[config.mk]
export PLATFORM = asap7
export DESIGN_NAME = reg_file
export DESIGN_NICKNAME = d
export VERILOG_FILES = /design/src/rtl/riscv_pkg.sv /design/src/rtl/reg_file.sv
export SDC_FILE = /design/constraint.sdc
export NUM_CORES = 2
export LEC_CHECK = 0
export BUFFER_PORTS_ARGS = -buffer_cell BUFx2_ASAP7_75t_R
export CORE_MARGIN = 0.75
export CORE_UTILIZATION = 25
export CORNER = BC
export CTS_BUF_LIST = BUFx2_ASAP7_75t_R BUFx4_ASAP7_75t_R BUFx8_ASAP7_75t_R
export DETAILED_ROUTE_END_ITERATION = 16
export PLACE_DENSITY_LB_ADDON = 0.3
export SYNTH_ARGS = -nofsm -noshare
export SYNTH_HDL_FRONTEND = slang
export SYNTH_SLANG_ARGS = --single-unit
export TNS_END_PERCENT = 30
[constraint.sdc]
# times in ps, capacitances in fF
create_clock -name clk -period 392 [get_ports clk]
set_clock_uncertainty 15 [all_clocks]
set_input_delay 117.6 -clock clk [delete_from_list [all_inputs] [get_ports clk]]
set_output_delay 117.6 -clock clk [all_outputs]
set_load 5 [all_outputs]
[src/rtl/riscv_pkg.sv]
// Shared rv32i datapath definitions: widths, common word/address types, ALU op encodings.
package riscv_pkg;
  localparam int XLEN       = 32;
  localparam int NUM_REGS   = 32;
  localparam int REG_ADDR_W = 5;

  typedef logic [XLEN-1:0]       word_t;
  typedef logic [REG_ADDR_W-1:0] reg_addr_t;

  localparam logic [3:0] ALU_AND = 4'b0000;
  localparam logic [3:0] ALU_OR  = 4'b0001;
  localparam logic [3:0] ALU_ADD = 4'b0010;
  localparam logic [3:0] ALU_SUB = 4'b0110;
endpackage

[src/rtl/reg_file.sv]
// rv32i integer register file: two combinational read ports, one synchronous write port,
// x0 hardwired to zero, optional same-cycle write-through bypass.
module reg_file #(
  parameter int XLEN          = riscv_pkg::XLEN,
  parameter int NUM_REGS      = riscv_pkg::NUM_REGS,
  parameter bit WRITE_THROUGH = 1'b0,
  localparam int AW           = $clog2(NUM_REGS)
) (
  input  logic            clk,
  input  logic            rst_n,
  input  logic [AW-1:0]   rd_addr_1,
  input  logic [AW-1:0]   rd_addr_2,
  output logic [XLEN-1:0] rd_data_1,
  output logic [XLEN-1:0] rd_data_2,
  input  logic            wr_en,
  input  logic [AW-1:0]   wr_addr,
  input  logic [XLEN-1:0] wr_data
);
  import riscv_pkg::*;

  logic [XLEN-1:0] regs_q [NUM_REGS];
  logic            wr_fire;

  // Entry 0 is cleared on reset and never written, so it stays zero.
  assign wr_fire = wr_en && (wr_addr != '0);

  always_ff @(posedge clk) begin
    if (!rst_n) begin
      for (int i = 0; i < NUM_REGS; i++) regs_q[i] <= '0;
    end else if (wr_fire) begin
      regs_q[wr_addr] <= wr_data;
    end
  end

  // Bypass only when the write will actually land on this edge (not under reset).
  function automatic logic [XLEN-1:0] rd_port(input logic [AW-1:0] addr);
    logic [XLEN-1:0] val;
    val = regs_q[addr];
    if (WRITE_THROUGH && rst_n && wr_fire && (wr_addr == addr)) val = wr_data;
    if (addr == '0) val = '0;
    return val;
  endfunction

  always_comb begin
    rd_data_1 = rd_port(rd_addr_1);
    rd_data_2 = rd_port(rd_addr_2);
  end
endmodule

[asap7_excerpts/config.mk]
# Excerpt of asap7/config.mk
# The design's config.mk overrides what is set with ?=.
export DONT_USE_CELLS          = *x1p*_ASAP7* *xp*_ASAP7*
export DONT_USE_CELLS          += SDF* ICG*
export PLACE_DENSITY ?= 0.60
export MIN_ROUTING_LAYER       ?= M2
export MIN_CLK_ROUTING_LAYER   ?= M4
export MAX_ROUTING_LAYER       ?= M7
[asap7_excerpts/tech.lef]
# Excerpt of asap7/lef/asap7_tech_1x_201209.lef
LAYER M2
  TYPE ROUTING ;
  DIRECTION HORIZONTAL ;
  WIDTH 0.018 ;
  PITCH 0.045 0.036 ;
END M2
LAYER M3
  TYPE ROUTING ;
  DIRECTION VERTICAL ;
  PITCH 0.036 ;
  WIDTH 0.018 ;
END M3
LAYER M4
  TYPE ROUTING ;
  DIRECTION HORIZONTAL ;
  PITCH 0.048 ;
  WIDTH 0.024 ;
END M4
LAYER M5
  TYPE ROUTING ;
  DIRECTION VERTICAL ;
  PITCH 0.048 ;
  WIDTH 0.024 ;
END M5
LAYER M6
  TYPE ROUTING ;
  DIRECTION HORIZONTAL ;
  PITCH 0.064 ;
  WIDTH 0.032 ;
END M6
LAYER M7
  TYPE ROUTING ;
  DIRECTION VERTICAL ;
  PITCH 0.064 ;
  WIDTH 0.032 ;
  TYPE ROUTING ;
  DIRECTION VERTICAL ;
END M7
# Excerpt of asap7/lef/asap7sc7p5t_28_R_1x_220121a.lef
SITE asap7sc7p5t
  CLASS CORE ;
  SIZE 0.054 BY 0.270 ;
END asap7sc7p5t
[asap7_excerpts/setRC.tcl]
# Excerpt of asap7/setRC.tcl
# Resistance in kohm and capacitance in fF, per um of wire. Final timing uses extracted values instead.
set_layer_rc -layer M2 -resistance 4.62311E-02 -capacitance 1.84542E-01
set_layer_rc -layer M3 -resistance 3.63251E-02 -capacitance 1.53955E-01
set_layer_rc -layer M4 -resistance 2.03083E-02 -capacitance 1.89434E-01
set_layer_rc -layer M5 -resistance 1.93005E-02 -capacitance 1.71593E-01
set_layer_rc -layer M6 -resistance 1.18619E-02 -capacitance 1.76146E-01
set_layer_rc -layer M7 -resistance 1.25311E-02 -capacitance 1.47030E-01
set_wire_rc -signal -resistance 3.23151E-02 -capacitance 1.73323E-01
set_wire_rc -clock -resistance 5.13971E-02 -capacitance 1.44549E-01
[asap7_excerpts/cells.lib]
/* Parts of the Liberty data used for synthesis and timing (excerpt, values as in the source). It
   holds, for a selection of cell families, the type with the most instances after synthesis. Some
   cells of the worst setup path after synthesis are included. Delay tables are given for some arcs
   of that path. The other tables are samples, cut to their first index points. All files have the
   units and conditions of the first. Everything else is left out. */
/* asap7/lib/NLDM/asap7sc7p5t_AO_RVT_FF_nldm_211120.lib.gz */
library (asap7sc7p5t_AO_RVT_FF_nldm_211120) {
  delay_model : table_lookup;
  capacitive_load_unit (1,ff);
  leakage_power_unit : "1pW";
  time_unit : "1ps";
  voltage_unit : "1V";
  nom_temperature : 0;
  nom_voltage : 0.77;
  operating_conditions (PVT_0P77V_0C) {
    process : 1;
    temperature : 0;
    voltage : 0.77;
  }
  lu_table_template (delay_template_7x7_x1) {
    variable_1 : input_net_transition;
    variable_2 : total_output_net_capacitance;
  }
  power_lut_template (power_template_7x7_x1) {
    variable_1 : input_transition_time;
    variable_2 : total_output_net_capacitance;
  }
  cell (AO21x1_ASAP7_75t_R) {
    area : 0.08748;
    leakage_power () {
      value : 82.0151;
    }
    pin (Y) {
      direction : output;
      function : "(A1 * A2) + (B)";
      timing () {
        related_pin : "A1";
        timing_sense : positive_unate;
        timing_type : combinational;
        cell_fall (delay_template_7x7_x1) {
          index_1 ("5, 10, 20, 40, 80, 160, 320");
          index_2 ("0.72, 1.44, 2.88, 5.76, 11.52, 23.04, 46.08");
          values ( \
            "14.2571, 16.4411, 20.2241, 27.1479, 40.5492, 67.1766, 120.356", \
            "15.7496, 17.9323, 21.7202, 28.649, 42.0583, 68.6894, 121.87", \
            "18.6259, 20.8265, 24.6215, 31.5558, 44.9752, 71.6158, 124.8", \
            "22.8343, 25.0844, 28.9883, 36.0342, 49.4996, 76.1285, 129.303", \
            "28.8652, 31.261, 35.103, 42.2648, 55.7363, 82.5066, 135.692", \
            "37.7409, 40.306, 44.4185, 51.5643, 65.0574, 91.8543, 145.171", \
            "51.3679, 54.197, 58.655, 65.942, 79.5256, 106.239, 159.547" \
          );
        }
      }
      internal_power () {
        related_pin : "B";
        when : "(!A1 * !A2)";
        rise_power (power_template_7x7_x1) {
          index_1 ("5, 10");
          index_2 ("0.72, 1.44");
          values ( \
            "0.124563, 0.130423", \
            "0.118582, 0.123404" \
          );
        }
      }
    }
    pin (A1) {
      direction : input;
      capacitance : 0.620008;
    }
    pin (A2) {
      direction : input;
      capacitance : 0.634173;
    }
    pin (B) {
      direction : input;
      capacitance : 0.634463;
    }
  }
}
/* asap7/lib/NLDM/asap7sc7p5t_INVBUF_RVT_FF_nldm_220122.lib.gz */
library (asap7sc7p5t_INVBUF_RVT_FF_nldm_211120) {
  lu_table_template (delay_template_7x7_x1) {
    variable_1 : input_net_transition;
    variable_2 : total_output_net_capacitance;
  }
  cell (BUFx2_ASAP7_75t_R) {
    area : 0.0729;
    pin (Y) {
      direction : output;
      function : "A";
      timing () {
        related_pin : "A";
        timing_sense : positive_unate;
        timing_type : combinational;
        cell_fall (delay_template_7x7_x1) {
          index_1 ("5, 10, 20, 40, 80, 160, 320");
          index_2 ("1.44, 2.88, 5.76, 11.52, 23.04, 46.08, 92.16");
          values ( \
            "13.3951, 15.6055, 19.421, 26.363, 39.8217, 66.6058, 120.096", \
            "15.033, 17.2451, 21.0313, 27.9712, 41.4448, 68.2199, 121.71", \
            "18.1586, 20.3794, 24.1683, 31.066, 44.5322, 71.325, 124.821", \
            "22.9131, 25.2633, 29.1814, 36.1697, 49.6531, 76.4239, 129.922", \
            "29.5341, 32.0679, 36.0939, 43.2757, 56.7233, 83.4518, 136.725", \
            "38.7051, 41.5085, 45.8997, 53.2235, 66.7106, 93.3994, 146.873", \
            "51.8613, 55.0698, 59.9474, 67.7138, 81.4166, 108.192, 161.789" \
          );
        }
      }
    }
    pin (A) {
      direction : input;
      capacitance : 0.577042;
    }
  }
  cell (INVx1_ASAP7_75t_R) {
    area : 0.04374;
    leakage_power () {
      value : 32.6162;
    }
    pin (Y) {
      direction : output;
      function : "!A";
    }
    pin (A) {
      direction : input;
      capacitance : 0.683716;
    }
  }
  cell (INVx2_ASAP7_75t_R) {
    area : 0.05832;
    pin (Y) {
      direction : output;
      function : "!A";
      timing () {
        related_pin : "A";
        timing_sense : negative_unate;
        timing_type : combinational;
        cell_fall (delay_template_7x7_x1) {
          index_1 ("5, 10, 20, 40, 80, 160, 320");
          index_2 ("1.44, 2.88, 5.76, 11.52, 23.04, 46.08, 92.16");
          values ( \
            "4.47426, 6.20442, 9.5891, 16.3103, 29.6125, 56.3383, 109.688", \
            "5.5889, 7.70026, 11.1566, 17.8942, 31.1912, 57.9566, 111.218", \
            "7.02784, 9.84565, 14.151, 21.0103, 34.3626, 60.9401, 114.352", \
            "8.81972, 12.6278, 18.3764, 26.9845, 40.8532, 67.3162, 120.692", \
            "10.8972, 15.9492, 23.5895, 35.3561, 52.8341, 80.2448, 133.61", \
            "13.0908, 19.7824, 30.0078, 45.5245, 69.041, 104.484, 160.105", \
            "14.6247, 23.7224, 37.5652, 58.4144, 90.0868, 136.842, 207.862" \
          );
        }
      }
    }
    pin (A) {
      direction : input;
      capacitance : 1.32045;
    }
  }
}
/* asap7/lib/NLDM/asap7sc7p5t_SIMPLE_RVT_FF_nldm_211120.lib.gz */
library (asap7sc7p5t_SIMPLE_RVT_FF_nldm_250407) {
  cell (AND3x1_ASAP7_75t_R) {
    area : 0.08748;
    cell_leakage_power : 64.4823;
    leakage_power () {
      value : 64.4823;
    }
    pin (Y) {
      direction : output;
      function : "(A * B * C)";
    }
    pin (A) {
      direction : input;
      capacitance : 0.653322;
    }
    pin (B) {
      direction : input;
      capacitance : 0.612447;
    }
    pin (C) {
      direction : input;
      capacitance : 0.645417;
    }
  }
}
/* asap7/lib/NLDM/asap7sc7p5t_SEQ_RVT_FF_nldm_220123.lib */
library (asap7sc7p5t_SEQ_RVT_FF_nldm_220123) {
  power_lut_template (passive_power_template_7x1) {
    variable_1 : input_transition_time;
  }
  cell (DFFHQNx1_ASAP7_75t_R) {
    area : 0.2916;
    leakage_power () {
      value : 150.698;
    }
    pin (QN) {
      direction : output;
      function : "IQN";
    }
    pin (CLK) {
      direction : input;
      capacitance : 0.52201;
      internal_power () {
        when : "(!D * !QN)";
        fall_power (passive_power_template_7x1) {
          index_1 ("5, 10");
          values ( \
            "0.729938, 0.724046" \
          );
        }
      }
    }
    pin (D) {
      direction : input;
      capacitance : 0.62135;
    }
    ff (IQN,IQNN) {
      clocked_on : "CLK";
      next_state : "!D";
    }
  }
}
# == Use of the excerpt's cells after synthesis ==
# synth_cell_usage
cell_type,n,area_um2
AO21x1,1230,107.600
AND3x1,1048,91.679
INVx1,1005,43.959
DFFHQNx1,992,289.267
BUFx2,717,52.269
INVx2,2,0.117
types not in the excerpt (24),2629,278.726
total,7623,863.617

# == Worst setup path after synthesis, arc by arc ==
# OpenSTA, ideal clock, no wires.
# synth_launch
path_type,input-to-output
input_arrival_ps,117.6
# synth_arcs
cell_type,arc,edges,in_slew_ps,load_fF,arc_delay_ps,out_arrival_ps
BUFx4f,A -> Y,rise -> rise,0.0,5.06,12.6,130.2
INVx2,A -> Y,rise -> fall,10.7,3.55,8.7,138.9
BUFx3,A -> Y,fall -> fall,11.0,5.74,18.4,157.3
BUFx2,A -> Y,fall -> fall,12.8,4.39,20.1,177.4
OA211x2,C -> Y,fall -> fall,14.1,0.58,28.3,205.6
OA33x2,A1 -> Y,fall -> fall,9.1,0.61,28.5,234.1
AO21x1,A1 -> Y,fall -> fall,9.8,0.55,15.2,249.3
OA31x2,B1 -> Y,fall -> fall,6.6,5.00,25.8,275.1
# synth_path_end
arrival_ps,275.1
t_required_ps,259.4
path_slack_ps,-15.7

==> impl_results.md <==
* Util after Layout at 28.06%
* P_leak at 702.4 nW
* Final #Nets at 7,830
* Min setup slack post-route at -71.38 ps
* Fraction of final layout cells sized beyond drive strength 1 at 28.80%
* DIE WIDTH at 60.27 um
* Pre-antenna DRT Iters at 6
* WHS at 40.02 ps
* Die Area at 0.003633 mm^2
* Hold-fix buffers, CTS at 0
* Area growth syn-to-layout at 11.84%
* Clk pwr share at 38.8%
* Post-route cell area at 965.9 um^2
* TritonCTS sink count at 992
* H-tree depth at 3
* Peak VDD IR at 4.168 mV
* DRC violation count after routing at 0
* Global route overflow at 0
* Tot GR Track Use at 11.17%
* Failing checks: max-slew violations, negative setup slack
* Final Setup Violations at 64
* Starting density of the core at 25.09%
* CTS tree: done
* Compound-Gate Fraction of Synth Area at 29.82%
* Via/cell ratio at 9.178
* Critical Path RT at 259 ps
* First-pass GRT wire length at 47,050 um
* CTS max path bufs at 3
* Switching Share at 27.05%
* Worst min path class: reg -> reg
* Internal at 6.577 mW
* Synth unique cells at 30
* Post-DP HPWL at 23,340 um
* Most common cell after layout, fill and taps aside: AO21x1
* Top flop regs: regs_q (992)
* Core ar. at 0.003442 mm^2
* Sw power at 2.440 mW
* Worst EP arrival at 331 ps
* Worst setup path category: in -> out
* Final ANT Viol Nets at 0
* Worst slew pin tran at 333.3 ps
* Clock-pin slew on the worst setup and hold paths at 11 ps
* Setup crit start kind: primary input
* Setup TNS at -4121 ps
* Filler cells at 15,213
* Clock latency on the worst-skew pair at 88 ps
* Drt initial violations at 2,222
* M2 Use GR at 26.62%
* RSZ-0062 raised after global routing: true
* Vias at 78,261
* Fin cells at 8,527
* Routability cong. at 0.6066
* Largest family of logic cells by synthesized area: compound AO/OA/AOI/OAI gates
* Max Fanout on Critical Path at 23
* Worst setup EP type: primary output
* Port Buf Inserts at 113
* Fin. max-slew vios at 32
* Post-place setup slack at -84.56 ps
* Drt total wl at 35,840 um
* Yosys warnings at 1
* Max Cap Viol at 0
* FF/Latch Area at 289.3 um^2
* Syn_nets at 7,673
* Fin. Hold Viols at 0
* Most frequent cells in the layout: AO21x1, AND3x1, INVx1
* Max FFs per register at 992
* Reg with most FFs: regs_q
* Sequential area share after synthesis at 33.49%
* Adder-cell share of the synthesized area at 0%
* Area of the multi-input gates at 470.9 um^2
* Synth Register Bits at 992
* IO Pins at 114
* Row cnt at 217
* Busiest grt layer: M2
* M4 Track Usage GR at 4.457%
* Final Total Pwr at 9.018 mW
* Status: finished with violations
* Pin count of the biggest net entering global routing at 121
* CTS buffer count at 117
* Die Span Y at 60.27 um
* Flop pwr share at 43.1%
* Vias in the first global route at 62,931
* Global routing M3 resource utilization at 21.34%
* DR WL/cell at 4.203 um
* Mean Syn Cell Area at 0.1133 um^2
* Simple-Gate Fraction of Synth Area at 24.57%
* Relative slew slack at -4.154%
* Cells after synthesis at 7,623
* Mapped Area at 863.6 um^2
* Placed Instances at 8,196
* Pwr per Cell Area at 9336 mW/mm^2
* Max Fclk at 2158 MHz
* Final Cycle Share at 118.2%
* Logic gate share of total power at 18.1%
* XOR/XNOR Fraction of Synth Area at 0%
* Diode count at 0
* Root Driver: BUFx8
* DP Area at 899.8 um^2
* Post-route minimum period at 463.4 ps
-- power by group through the flow --
stage	Sequential (mW)	Clock, mW	Combinational (mW)
3_3_place_gp	4.01	0	1.44
2_1_floorplan	4.00	0	1.10
3_5_place_dp	4.01	0	1.44
5_1_grt	3.88	3.63	1.67
4_1_cts	3.89	3.49	1.57
6_report	3.88	3.50	1.64
-- routing by layer --
metal	vias to the layer above	share of wire [%]	routed length [um]
M1	26420	-	-
M2	44255	36	13020
M3	6920	45	16180
M4	650	15	5544
M5	12	3.0	1085
M6	4	0.025	9
M7	-	0.014	5
-- critical path, cell delays in order --
cell and delay (ps):
BUFx10 17, INVx8 13, BUFx6f 21, OA211x2 40, OR3x1 22, AO21x1 21
OA211x2 34, BUFx3 19
-- cells by family after synthesis --
group,Yosys count
buffers and inverters,1806
DFF,992
AOI/OAI and AO/OA,2405
and+or+nand+nor,2420
-- final timing paths --
check / start / to / slack [ps] / cells after the start
hold reg to reg: regs_q[18][3] / regs_q[18][3] / 40 / 3
setup reg to reg: regs_q[17][24] / regs_q[17][24] / 282 / 3
setup / recovery: rd_addr_2[1] / rd_data_2[10] / -71 / 8
hold / removal: regs_q[18][3] / regs_q[18][3] / 40 / 3
-- cell usage after synthesis --
| master | instances | share of area [%] |
|---|---|---|
| AO21x1 | 1230 | 12 |
| AND3x1 | 1048 | 11 |
| INVx1 | 1005 | 5.1 |
| DFFHQNx1 | 992 | 33 |
| NAND2x1 | 810 | 8.2 |
| OA211x2 | 769 | 10 |
| BUFx2 | 717 | 6.1 |
| OR3x1 | 296 | 3.0 |
| OA21x2 | 146 | 1.7 |
| AND2x2 | 92 | 0.93 |
| NOR2x1 | 82 | 0.83 |
| OR2x2 | 75 | 0.76 |
| AO221x1 | 66 | 1.1 |
| AOI211x1 | 60 | 1.2 |
| BUFx3 | 59 | 0.60 |
| OA31x2 | 49 | 1.2 |
| AO31x2 | 25 | 0.68 |
| AO32x1 | 25 | 0.34 |
| OA222x2 | 18 | 0.36 |
| BUFx6f | 14 | 0.24 |
| BUFx4f | 9 | 0.12 |
| OR4x1 | 9 | 0.11 |
| OA33x2 | 8 | 0.14 |
| OA22x2 | 7 | 0.12 |
| AND4x1 | 3 | 0.035 |
| OR2x6 | 3 | 0.061 |
| AOI221x1 | 2 | 0.047 |
| INVx2 | 2 | 0.014 |
| NOR2x2 | 1 | 0.017 |
| OR5x1 | 1 | 0.014 |
-- what timing repair did --
item | 4_1_cts | 5_1_grt
gates resized for setup | 361 | 104
endpoints found under the setup margin | 64 | 64
gates cloned | 34 | 14
setup buffers | 38 | 32
pin swaps | 54 | 54
-- layout make-up --
class,count,area share [%]
Clock buffer,201,3.187
Tap cell,653,1.971
Inverter,1007,4.612
Timing Repair Buffer,836,11.39
Clock inverter,12,0.1389
Multi-Input combinational cell,4826,48.75
Sequential cell,992,29.95
Note: power is estimated with default switching activity, not from simulation.
